**config.mk**
```make
export PLATFORM = asap7
export DESIGN_NAME = conv_loop_ctrl
export DESIGN_NICKNAME = d
export VERILOG_FILES = /design/src/rtl/conv_loop_ctrl.sv
export SDC_FILE = /design/constraint.sdc
export NUM_CORES = 1
export LEC_CHECK = 0
export BUFFER_PORTS_ARGS = -buffer_cell BUFx2_ASAP7_75t_R
export CAP_MARGIN = 40
export CORE_ASPECT_RATIO = 0.8
export CORE_MARGIN = 1
export CORE_UTILIZATION = 30
export CORNER = BC
export CTS_BUF_LIST = BUFx8_ASAP7_75t_R
export DETAILED_ROUTE_END_ITERATION = 8
export GPL_TIMING_DRIVEN = 1
export PLACE_DENSITY = 0.57
export SYNTH_ARGS = -nofsm -noshare
export SYNTH_HDL_FRONTEND = slang
export SYNTH_SLANG_ARGS = --single-unit
```
**constraint.sdc**
```tcl
# times in ps, capacitances in fF
create_clock -name clk -period 550 [get_ports clk]
set_input_delay 55 -clock clk [delete_from_list [all_inputs] [get_ports clk]]
set_output_delay 55 -clock clk [all_outputs]
set_load 2 [all_outputs]
```
**src/rtl/conv_loop_ctrl.sv**
```systemverilog
// conv_loop_ctrl: layer loop sequencer (LOAD_K -> LOAD_I -> MAC per channel group, then OUTPUT per result).
// Define CONV_LOOP_CTRL_OUT_HANDSHAKE_EN to add the output_ready handshake on the result serializer.
module conv_loop_ctrl #(
  parameter  int FEATURE_MAP_WIDTH  = 1024,
  parameter  int FEATURE_MAP_HEIGHT = 1024,
  parameter  int INPUT_NB_CHANNELS  = 64,
  parameter  int OUTPUT_NB_CHANNELS = 64,
  parameter  int KERNEL_SIZE        = 3,
  parameter  int CH_PER_MAC         = 4,
  parameter  int MAC_LATENCY        = 2,
  parameter  int ODS_BEATS          = 2,
  localparam int XW = (FEATURE_MAP_WIDTH  > 1) ? $clog2(FEATURE_MAP_WIDTH)  : 1,
  localparam int YW = (FEATURE_MAP_HEIGHT > 1) ? $clog2(FEATURE_MAP_HEIGHT) : 1,
  localparam int OW = (OUTPUT_NB_CHANNELS > 1) ? $clog2(OUTPUT_NB_CHANNELS) : 1
) (
  input  logic          clk,
  input  logic          arst_n_in,
  input  logic          start,
  input  logic          abort,
  input  logic [2:0]    con_valid,
`ifdef CONV_LOOP_CTRL_OUT_HANDSHAKE_EN
  input  logic          output_ready,
`endif
  output logic [2:0]    con_ready,
  output logic          kds_le,
  output logic          idss_le,
  output logic          idss_shift,
  output logic          mac_en,
  output logic          mac_clr,
  output logic          ods_sel_out,
  output logic          ods_shift,
  output logic          driving_cons,
  output logic          output_valid,
  output logic [XW-1:0] output_x,
  output logic [YW-1:0] output_y,
  output logic [OW-1:0] output_ch,
  output logic          running,
  output logic          done
);

  localparam int KB   = KERNEL_SIZE * CH_PER_MAC;
  localparam int NG   = INPUT_NB_CHANNELS / CH_PER_MAC;
  localparam int GW   = (NG > 1) ? $clog2(NG) : 1;
  localparam int CM0  = (KB > MAC_LATENCY) ? KB : MAC_LATENCY;
  localparam int CMAX = (CM0 > ODS_BEATS) ? CM0 : ODS_BEATS;
  localparam int CW   = $clog2(CMAX + 1);

  localparam logic [CW-1:0] KB_LAST  = CW'(KB - 1);
  localparam logic [CW-1:0] LAT_LAST = CW'(MAC_LATENCY - 1);
  localparam logic [CW-1:0] OB_LAST  = CW'(ODS_BEATS - 1);
  localparam logic [GW-1:0] G_LAST   = GW'(NG - 1);
  localparam logic [OW-1:0] OC_LAST  = OW'(OUTPUT_NB_CHANNELS - 1);
  localparam logic [XW-1:0] X_LAST   = XW'(FEATURE_MAP_WIDTH - 1);
  localparam logic [YW-1:0] Y_LAST   = YW'(FEATURE_MAP_HEIGHT - 1);

  typedef enum logic [2:0] {IDLE, LOAD_K, LOAD_I, MAC, OUTPUT} state_t;

  state_t        r_st, w_nxt;
  logic [CW-1:0] r_cnt;
  logic [GW-1:0] r_cg;
  logic [OW-1:0] r_oc;
  logic [XW-1:0] r_x;
  logic [YW-1:0] r_y;
  logic          r_first, r_done;
  logic          w_beat, w_ordy, w_oshift, w_cnt_inc, w_last_res, w_done_set;

`ifdef CONV_LOOP_CTRL_OUT_HANDSHAKE_EN
  logic r_acked;
  assign w_ordy       = output_ready;
  assign output_valid = (r_st == OUTPUT) && !r_acked;
`else
  assign w_ordy       = 1'b1;
  assign output_valid = r_first;
`endif

  // A beat needs every con valid at once; ready itself is decoded from state only.
  assign w_beat     = ((r_st == LOAD_K) || (r_st == LOAD_I)) && (&con_valid);
  assign w_oshift   = (r_st == OUTPUT) && w_ordy;
  assign w_last_res = (r_oc == OC_LAST) && (r_x == X_LAST) && (r_y == Y_LAST);

  always_comb begin
    w_nxt        = r_st;
    w_done_set   = 1'b0;
    w_cnt_inc    = 1'b0;
    con_ready    = 3'b000;
    kds_le       = 1'b0;
    idss_le      = 1'b0;
    idss_shift   = 1'b0;
    mac_en       = 1'b0;
    mac_clr      = 1'b0;
    ods_sel_out  = 1'b0;
    ods_shift    = 1'b0;
    driving_cons = 1'b0;
    case (r_st)
      IDLE: if (start) w_nxt = LOAD_K;
      LOAD_K: begin
        con_ready = 3'b111;
        kds_le    = w_beat;
        w_cnt_inc = w_beat;
        if (w_beat && (r_cnt == KB_LAST)) w_nxt = LOAD_I;
      end
      LOAD_I: begin
        con_ready  = 3'b111;
        idss_le    = w_beat;
        idss_shift = w_beat;
        w_cnt_inc  = w_beat;
        if (w_beat && (r_cnt == KB_LAST)) w_nxt = MAC;
      end
      MAC: begin
        mac_en    = (r_cnt == '0);
        mac_clr   = (r_cnt == '0) && (r_cg == '0);
        w_cnt_inc = 1'b1;
        if (r_cnt == LAT_LAST) w_nxt = (r_cg == G_LAST) ? OUTPUT : LOAD_K;
      end
      OUTPUT: begin
        driving_cons = 1'b1;
        ods_sel_out  = r_first;
        ods_shift    = w_oshift;
        w_cnt_inc    = w_oshift;
        if (w_oshift && (r_cnt == OB_LAST)) begin
          if (w_last_res) begin
            w_nxt      = IDLE;
            w_done_set = 1'b1;
          end else begin
            w_nxt = LOAD_K;
          end
        end
      end
      default: w_nxt = IDLE;
    endcase
    if (abort) begin
      w_nxt      = IDLE;
      w_done_set = 1'b0;
    end
  end

  always_ff @(posedge clk or negedge arst_n_in) begin
    if (!arst_n_in) begin
      r_st    <= IDLE;
      r_cnt   <= '0;
      r_cg    <= '0;
      r_oc    <= '0;
      r_x     <= '0;
      r_y     <= '0;
      r_first <= 1'b0;
      r_done  <= 1'b0;
    end else begin
      r_st    <= w_nxt;
      r_done  <= w_done_set;
      r_first <= (w_nxt == OUTPUT) && (r_st != OUTPUT);
      if (w_nxt != r_st)  r_cnt <= '0;
      else if (w_cnt_inc) r_cnt <= r_cnt + 1'b1;
      // Loop nest, innermost first: cg, output_ch, output_x, output_y.
      if (abort || ((r_st == IDLE) && start)) begin
        r_cg <= '0;
        r_oc <= '0;
        r_x  <= '0;
        r_y  <= '0;
      end else if ((r_st == MAC) && (w_nxt == LOAD_K)) begin
        r_cg <= r_cg + 1'b1;
      end else if ((r_st == OUTPUT) && (w_nxt != OUTPUT)) begin
        r_cg <= '0;
        if (r_oc == OC_LAST) begin
          r_oc <= '0;
          if (r_x == X_LAST) begin
            r_x <= '0;
            r_y <= (r_y == Y_LAST) ? '0 : r_y + 1'b1;
          end else begin
            r_x <= r_x + 1'b1;
          end
        end else begin
          r_oc <= r_oc + 1'b1;
        end
      end
    end
  end

`ifdef CONV_LOOP_CTRL_OUT_HANDSHAKE_EN
  always_ff @(posedge clk or negedge arst_n_in) begin
    if (!arst_n_in) r_acked <= 1'b0;
    else            r_acked <= (w_nxt == OUTPUT) && (r_st == OUTPUT) && (r_acked || output_ready);
  end
`endif

  assign running   = (r_st != IDLE);
  assign done      = r_done;
  assign output_x  = r_x;
  assign output_y  = r_y;
  assign output_ch = r_oc;

endmodule

```
==> results.yml, run 1 <==
power:
  switching_share_pct: 33.1
  comb_power_share_pct: 12.3
  power_frac_seq_pct: 36.9
  power_uw: 162
  vdd.ir_drop.worst_v: 0.00152
  clkPwrFrac_pct: 50.9
  power.density_nw_per_um2: 3670
  leakagePower_uw: 0.0219
  p_switching_uw: 53.4
  p_int_uw: 108
routing:
  drc_errors: 0
  vias: 2796
  totalWireLength_um: 773
  wl_per_cell_um: 1.81
  drt-initial-drc-count: 84
  viasPerCell: 6.55
  dr.pass1.iters: 3
  ant_nets: 0
clock_network:
  cts_tree: "built"
  cts_setup_buffers: 0
  path_clk_slew_ps: 12
  clockBufferDepth: 2
  cts_sinks: 39
  ctsRootBufferMaster: "BUFx8"
  h-tree-depth: 2
  cts-resized-gates: 0
  cts_buffers: 5
  clock_latency_ps: 37
  hold_buffers: 0
floorplan:
  rows: 36
  start_util_pct: 30.7
  fp.dieH_um: 11.9
  core_um2: 120
  design.die.area_um2: 172
  pin_count: 47
  die_w_um: 14.4
global_routing:
  track_usage_pct: 5.55
  grt_pass1_vias: 2466
  grt_util_m4_pct: 1.79
  grt_max_degree: 40
  grt.busiest_layer: "M2"
  grt_use_m2_pct: 14.3
  grt_first_pass_wirelength_um: 1230
  use_m3_pct: 9.64
  overflow: 0
cells_and_area:
  n_antenna_cell: 0
  final_nets: 361
  final_cell_mix: "BUFx2, INVx1, DFFASRHQNx1, TIEHIx1, AND2x2"
  drive_above_1_share_pct: 30.7
  n_fill_cell: 616
  synthToLayoutAreaGrowth_pct: 19.4
  final_common_cell: "BUFx2"
status:
  outcome: "finished, final reports clean"
synth:
  ys_types: 33
  ys_seq_area_share_pct: 40.1
  synth_warnings: 1
  synth_area_per_cell_um2: 0.133
  synthXorXnorAreaFrac_pct: 4.78
  synth_area_leaders: "DFFASRHQNx1, INVx1, AND2x2, XNOR2x2, AND3x1"
  synth_comb_area_leader: "simple AND/OR/NAND/NOR gates"
  synthesis.area_um2: 36.9
  synth_top_area_share_pct: 40.1
  ys_seq_elements: 39
  synth_top_area_cell: "DFFASRHQNx1"
  synthAdderAreaFrac_pct: 0.356
  synth_compound_area_share_pct: 16.2
  syn_inst: 278
  synth-simple-area-share_pct: 30.0
setup_path:
  cp-end-kind: "output pin"
  critical_path_class: "reg -> out"
  crit_chain: "INVx1 > AND3x1 > AND5x1 > AND5x1 > BUFx2"
  startpoint_type: "flop"
  crit_fanout: 11
  crit_top_cell: "AND5x1"
  crit_family: "simple AND/OR/NAND/NOR gates"
  slowest_delay_ps: 67
  worstPathRequired_ps: 495
  cp.buffers_inverters: 2
  crit_arrival_ps: 243
  cp_slowest_cell: "DFFASRHQNx1"
sta:
  slew_violations: 0
  fin_skew_ps: 2.97
  grt_setup_unrepaired: "no"
  worst_pin_slew_ps: 143
  max-slew-margin-rel_pct: 55.4
  hold_viol: 0
  setup-violations-final: 0
  finalSetupTns_ps: 0
  period_needed_ps: 298
  post-route-period-util_pct: 54.2
  max_freq_mhz: 3350
place:
  io_buffers: 46
  hpwl_um: 594
  gp_congestion: 0.536
flow_run:
  drv_cap: 0
min_path:
  min_path_type: "in -> async"
==> logic make-up after synthesis <==
group,count (synthesis)
fa+ha+maj,1
buf+inv,60
simple gates,113
compound gates,53
flops,39
other cells,1
xor+xnor,11
==> power groups by stage <==
stage,Combinational [uW],Clock (uW),Sequential [uW]
global route,21.0,86.9,59.5
detailed placement,19.8,0,61.0
finish,19.8,82.2,59.5
global placement,19.3,0,61.0
floorplan,15.9,0,60.1
CTS,19.9,83.7,59.5
==> registers in the layout (all words and copies together) (netlist names) <==
name	cells
r_cg	4
r_st	3
output_valid	1
output_ch	6
output_y	10
r_cnt	4
done	1
output_x	10
==> worst reg2reg max path: cells and delay by family (launching register included) <==
family	cells	stage delay (ps)
flip-flops	1	57
AO/OA/AOI/OAI	1	21
AND/OR/NAND/NOR	5	185
==> through the flow <==
step / hold slack (ps) / area [um2] / worst slack [ps] / instances / utilization, %
floorplan: 38.1 / 38.6 / 296 / 316 / -
global placement: 43.2 / 42.8 / 271 / 418 / 35.6
detailed placement: 43.1 / 43.0 / 280 / 419 / 35.8
CTS: 43.0 / 44.0 / 250 / 427 / 36.6
global route: 44.7 / 44.0 / 242 / 427 / 36.6
finish: 38.6 / 44.0 / 252 / 427 / 36.6
==> cell usage after synthesis, drive strengths merged <==
master / count
OA21: 9
AO221: 1
XOR2: 2
OR3: 16
NOR3: 1
AND4: 7
AND5: 4
AO31: 1
OR5: 10
AOI211: 2
OAI21: 8
INV: 44
AO32: 1
MAJ: 1
NOR2: 11
NAND3: 2
OA211: 8
OR4: 11
DFFASRHQN: 39
TIEHI: 1
NAND2: 12
AO21: 14
AND2: 17
BUF: 16
XNOR2: 9
AOI221: 1
AND3: 17
AOI21: 8
OR2: 5
==> per-layer routing <==
metal	up-vias	wire length [um]
M1	1069	-
M2	1544	340
M3	161	336
M4	22	77
M5	0	20
M6	0	0
M7	-	0
==> worst paths after layout <==
path | from | to | slack [ps] | cells after the start
min in group clk | output_x[6] | output_x[6] | 43 | 1
min reg2reg | output_x[6] | output_x[6] | 43 | 1
min | arst_n_in | r_cnt[2] | 39 | 1
max reg2reg | output_x[1] | r_cnt[3] | 274 | 6
max in group asynchronous | arst_n_in | output_x[6] | 478 | 1
max | r_st[1] | mac_clr | 252 | 5
==> area by class of cell <==
type | instances | area (um2) | share of cell area [%]
timing repair buffer | 47 | 3.50 | 7.94
inverter | 44 | 1.92 | 4.37
tie | 39 | 1.71 | 3.87
tap | 72 | 2.10 | 4.77
multi-input combinational | 178 | 19.0 | 43.1
clock buffer | 5 | 0.875 | 1.99
clock inverter | 3 | 0.190 | 0.430
sequential | 39 | 14.8 | 33.6
Power figures use the tool's default switching activity.
==> run 2, diff against run 1 <==
PLACE_DENSITY = 0.58   (was 0.57)
clock period = 260 ps   (was 550 ps; I/O delays follow)
==> run 2 against run 1 <==
Effect of this change:
- global-route usage is 0.27 points higher
- combinational power is 120% higher
- sequential cell count stayed put
- clock power is 140% higher
- design area is 5.2% higher
- total power is 130% higher
- largest power group unchanged
==> results.yml, run 2 (synthesis results as in run 1) <==
status:
  outcome: "finished, final reports clean"
routing:
  wl_m4_um: 80
  drt-initial-drc-count: 63
  viasPerCell: 6.37
  wl_m2_um: 354
  ant_nets: 0
  wl_m3_um: 340
  wl_per_cell_um: 1.78
  drc_errors: 0
  vias: 2873
  dr.pass1.iters: 4
  totalWireLength_um: 803
cells_and_area:
  n_antenna_cell: 0
  final_nets: 385
  final_cell_mix: "BUFx2, INVx1, DFFASRHQNx1, TIEHIx1, BUFx3"
  n_fill_cell: 601
  synthToLayoutAreaGrowth_pct: 25.6
  multiInputGateArea_um2: 19.0
  drive_above_1_share_pct: 35.4
  stdcell_area_um2: 46.3
  final_common_cell: "BUFx2"
  register_area_um2: 14.8
clock_network:
  clockBufferDepth: 2
  cts_buffers: 5
  clock_latency_ps: 37
  ctsRootBufferMaster: "BUFx8"
  path_clk_slew_ps: 12
  cts_sinks: 39
  h-tree-depth: 2
  cts_tree: "built"
  hold_buffers: 0
sta:
  max-slew-margin-rel_pct: 57.5
  finalSetupTns_ps: 0
  grt_setup_unrepaired: "no"
  worst_pin_slew_ps: 136
  whs_ps: 11.1
  max_freq_mhz: 3940
  period_needed_ps: 254
  hold_viol: 0
  post-route-period-util_pct: 97.7
  slew_violations: 0
  fin_skew_ps: 2.26
  setup-violations-final: 0
  timing.final.ws_setup_ps: 5.88
flow_run:
  drv_cap: 0
setup_path:
  crit_arrival_ps: 228
  startpoint_type: "flop"
  critical_path_class: "reg -> out"
  crit_fanout: 11
  cp-end-kind: "output pin"
  cp_slowest_cell: "DFFASRHQNx1"
  r2r_slack_ps: 6
  slowest_delay_ps: 46
  worstPathRequired_ps: 234
  crit_chain: "BUFx4f > INVx1 > AND3x1 > AND5x1 > AND5x1 > BUFx2"
  crit_top_cell: "AND5x1"
power:
  power.density_nw_per_um2: 7920
  leakagePower_uw: 0.0256
  p_switching_uw: 107
  vdd.ir_drop.worst_v: 0.00310
  power_frac_seq_pct: 34.0
  comb_power_share_pct: 12.1
  clkPwrFrac_pct: 53.9
  p_int_uw: 260
  switching_share_pct: 29.3
global_routing:
  overflow: 0
  grt_first_pass_wirelength_um: 1280
  grt_pass1_vias: 2591
  track_usage_pct: 5.83
  grt_max_degree: 40
floorplan:
  fp.dieH_um: 11.9
  design.die.area_um2: 172
  rows: 36
  pin_count: 47
  die_w_um: 14.4
  core_um2: 120
  start_util_pct: 30.7
place:
  hpwl_um: 632
  placed_area_um2: 45.0
  io_buffers: 46
  gp_congestion: 0.559
  post-place-ws_ps: 8.18
min_path:
  min_path_type: "in -> async"
-- run 2: per-layer routing --
metal	vias to the layer above	track usage [%]	part of all wire, %
M7	-	0	0
M6	0	0	0
M5	0	2.00	3.5
M4	29	1.70	10
M3	167	10.0	42
M2	1560	14.9	44
M1	1117	-	-
-- run 2: worst max-delay path, delay by kind of cell (launching register included) --
family | cells | cell delay (ps)
flops | 1 | 46
buf+inv | 3 | 52
simple gates | 3 | 92
-- run 2: layout make-up --
cell class | instances | share of cell area, %
Clock buffer | 7 | 2.64
Clock inverter | 1 | 0.0944
Inverter | 44 | 4.19
Multi-Input combinational cell | 178 | 40.9
Sequential cell | 39 | 31.9
Tap cell | 72 | 4.53
Tie cell | 39 | 3.68
Timing Repair Buffer | 71 | 12.0
-- run 2: power groups by stage --
| stage | sequential (uW) | combinational [uW] | clock [uW] |
|---|---|---|---|
| finish | 125 | 44.4 | 198 |
| global route | 125 | 46.9 | 207 |
| CTS | 125 | 44.3 | 201 |
| detailed placement | 128 | 44.2 | 0 |
| global placement | 128 | 44.0 | 0 |
| floorplan | 127 | 33.5 | 0 |
-- run 2: what timing repair did --
item	4_1_cts	5_1_grt
hold endpoints to repair	0	0
pin swaps	0	2
cloned	0	0
setup buffers	0	0
gates resized for setup	1	1
setup endpoints to repair	1	5
-- run 2: final timing paths --
| kind | start | depth (start not counted) | to |
|---|---|---|---|
| max in group asynchronous | arst_n_in | 1 | output_y[4] |
| setup / recovery | r_st[0] | 6 | mac_clr |
| hold reg to reg | output_x[6] | 1 | output_x[6] |
| hold / removal | arst_n_in | 1 | r_cg[0] |
| min in group clk | abort | 3 | done |
| setup reg to reg | output_ch[2] | 6 | r_cnt[0] |
-- run 2: metrics by stage --
step	util, %	total power [uW]	instances
2_1_floorplan	-	161	316
3_3_place_gp	37.5	172	443
3_5_place_dp	37.5	172	443
4_1_cts	38.5	370	451
5_1_grt	38.5	378	451
6_report	38.5	367	451
==> run 3, diff against run 2 <==
ABC_AREA = 1   (was default)
==> run 3 against run 2 <==
Effect of this change:
- sequential share of layout area shrank 2.5 points
- clock power shrank 14%
- final cell count grew 8.0%
- count of clock-buffer cells in the layout shrank 2
- highest routed layer unchanged
- first-iteration DRC count shrank 3.2%
- register-to-register slack gained 4 ps
- synthesized cell count grew 14%
- non-clock buffer count shrank 12
==> results.yml, run 3 <==
power:
  power.density_nw_per_um2: 8100
  power_uw: 408
  power_frac_seq_pct: 34.4
  p_switching_uw: 150
  vdd.ir_drop.worst_v: 0.00271
  clkPwrFrac_pct: 41.8
  comb_power_share_pct: 23.8
  leakagePower_uw: 0.0262
  p_int_uw: 257
  switching_share_pct: 36.8
place:
  placed_area_um2: 49.0
  post-place-ws_ps: 13.4
  gp_congestion: 0.538
  hpwl_um: 632
  io_buffers: 46
routing:
  ant_nets: 0
  vias: 2866
  dr.pass1.iters: 3
  wl_per_cell_um: 1.64
  drt-initial-drc-count: 61
  wl_m4_um: 67
  wl_m3_um: 360
  drc_errors: 0
  viasPerCell: 5.89
  highest_layer: "M5"
  wl_m2_um: 357
  totalWireLength_um: 799
cells_and_area:
  stdcell_area_um2: 50.3
  final_cell_mix: "INVx1, NAND2x1, BUFx2, DFFASRHQNx1, TIEHIx1"
  postLayoutCoreUtil_pct: 37.2
  synthToLayoutAreaGrowth_pct: 19.6
  final_nets: 417
  n_antenna_cell: 0
  drive_above_1_share_pct: 27.7
  n_fill_cell: 699
sta:
  post-route-period-util_pct: 96.4
  setup-violations-final: 0
  max-slew-margin-rel_pct: 57.2
  hold_viol: 0
  finalSetupTns_ps: 0
  fin_skew_ps: 2.88
  period_needed_ps: 251
  timing.final.ws_setup_ps: 9.48
  worst_pin_slew_ps: 137
  slew_violations: 0
  grt_setup_unrepaired: "no"
  max_freq_mhz: 3990
clock_network:
  cts_sinks: 39
  h-tree-depth: 2
  cts_buffers: 5
  clock_latency_ps: 37
  clockBufferDepth: 2
  path_clk_slew_ps: 14
  ctsRootBufferMaster: "BUFx8"
  cts_tree: "built"
global_routing:
  grt_pass1_vias: 2676
  track_usage_pct: 5.23
  grt_first_pass_wirelength_um: 1320
  overflow: 0
  grt_max_degree: 40
setup_path:
  slowest_delay_ps: 58
  worstPathRequired_ps: 283
  cp-end-kind: "flop"
  critical_path_class: "reg -> reg"
  crit_fanout: 13
  startpoint: "r_st[2]"
  crit_chain: "INVx1 > NOR3x1 > NOR2x1 > BUFx3 > AND2x2 > NOR2x1 > AOI21x1"
  crit-reg2reg-launch: "r_st[2]"
  cp_slowest_cell: "DFFASRHQNx1"
  crit_family: "simple AND/OR/NAND/NOR gates"
  cp.buffers_inverters: 2
  crit_top_cell: "NOR2x1"
  crit_arrival_ps: 273
  startpoint_type: "flop"
synth:
  synthesis.area_um2: 42.1
  synth_most_common_cell: "NAND2x1"
  yosys_most_used_dff: "DFFASRHQNx1"
  synth_top_area_share_pct: 35.1
  syn_inst: 317
  ys_types: 30
  ys_async_sr_fraction_pct: 100
  synth_top_area_cell: "DFFASRHQNx1"
  ys_seq_area_share_pct: 35.1
  synth_warnings: 1
  ys_seq_elements: 39
  synth_area_per_cell_um2: 0.133
  ys_top_cells_by_count: "NAND2x1, INVx1, DFFASRHQNx1"
  synth_area_leaders: "DFFASRHQNx1, NAND2x1, OAI21x1, XOR2x2, NOR2x1"
floorplan:
  rows: 38
  start_util_pct: 31.1
  core_um2: 135
  pin_count: 47
  fp.dieH_um: 12.6
  design.die.area_um2: 192
  die_w_um: 15.2
flow_run:
  drv_cap: 0
status:
  outcome: "finished, final reports clean"
min_path:
  min_path_type: "in -> async"
[run 3: cell families after synthesis]
group / synth area share [%]
flip-flops: 35.1
AO/OA/AOI/OAI: 15.9
AND/OR/NAND/NOR: 31.8
XOR/XNOR: 8.39
other: 0.104
buffers and inverters: 8.73
[run 3: layout make-up]
type / instances / area [um2] / share of cell area, %
clock buffer: 5 / 0.875 / 1.74
clock inverter: 3 / 0.146 / 0.290
inverter: 51 / 2.32 / 4.61
multi-input combinational: 215 / 23.7 / 47.1
sequential: 39 / 14.8 / 29.4
tap: 76 / 2.22 / 4.40
tie: 39 / 1.71 / 3.39
timing repair buffer: 59 / 4.55 / 9.04
[run 3: metrics by stage]
stage               hold WS (ps)  instances
finish                      8.01        487
global route                13.4        487
CTS                         13.1        484
detailed placement          40.1        476
global placement            39.9        476
floorplan                   9.10        355
[run 3: power by group through the flow]
stage          Combinational, uW  Clock [uW]  Sequential [uW]
6_report                    97.0         170              140
5_1_grt                      102         182              140
4_1_cts                     95.5         174              140
3_5_place_dp                95.2           0              143
3_3_place_gp                94.7           0              143
2_1_floorplan               72.9           0              145
[run 3: per-layer routing]
layer  global-route usage (%)  up-vias
M1                          -     1131
M2                       13.2     1585
M3                       9.60      128
M4                       1.72       22
M5                       1.12        0
M6                          0        0
M7                          0        -
[run 3: worst paths after layout]
check	end	slack, ps	cells after the start
setup / recovery	output_ch[5]	9	7
hold / removal	r_cnt[3]	8	1
setup reg to reg	output_ch[5]	9	7
hold reg to reg	output_ch[5]	40	1
max in group asynchronous	output_x[0]	219	1
min in group clk	r_st[2]	17	2
[run 3: timing repair]
action                     4_1_cts  5_1_grt
hold buffers                     0        0
setup endpoints to repair        0        5
hold endpoints to repair         0        0
setup buffers                    0        2
resized for setup                0        1
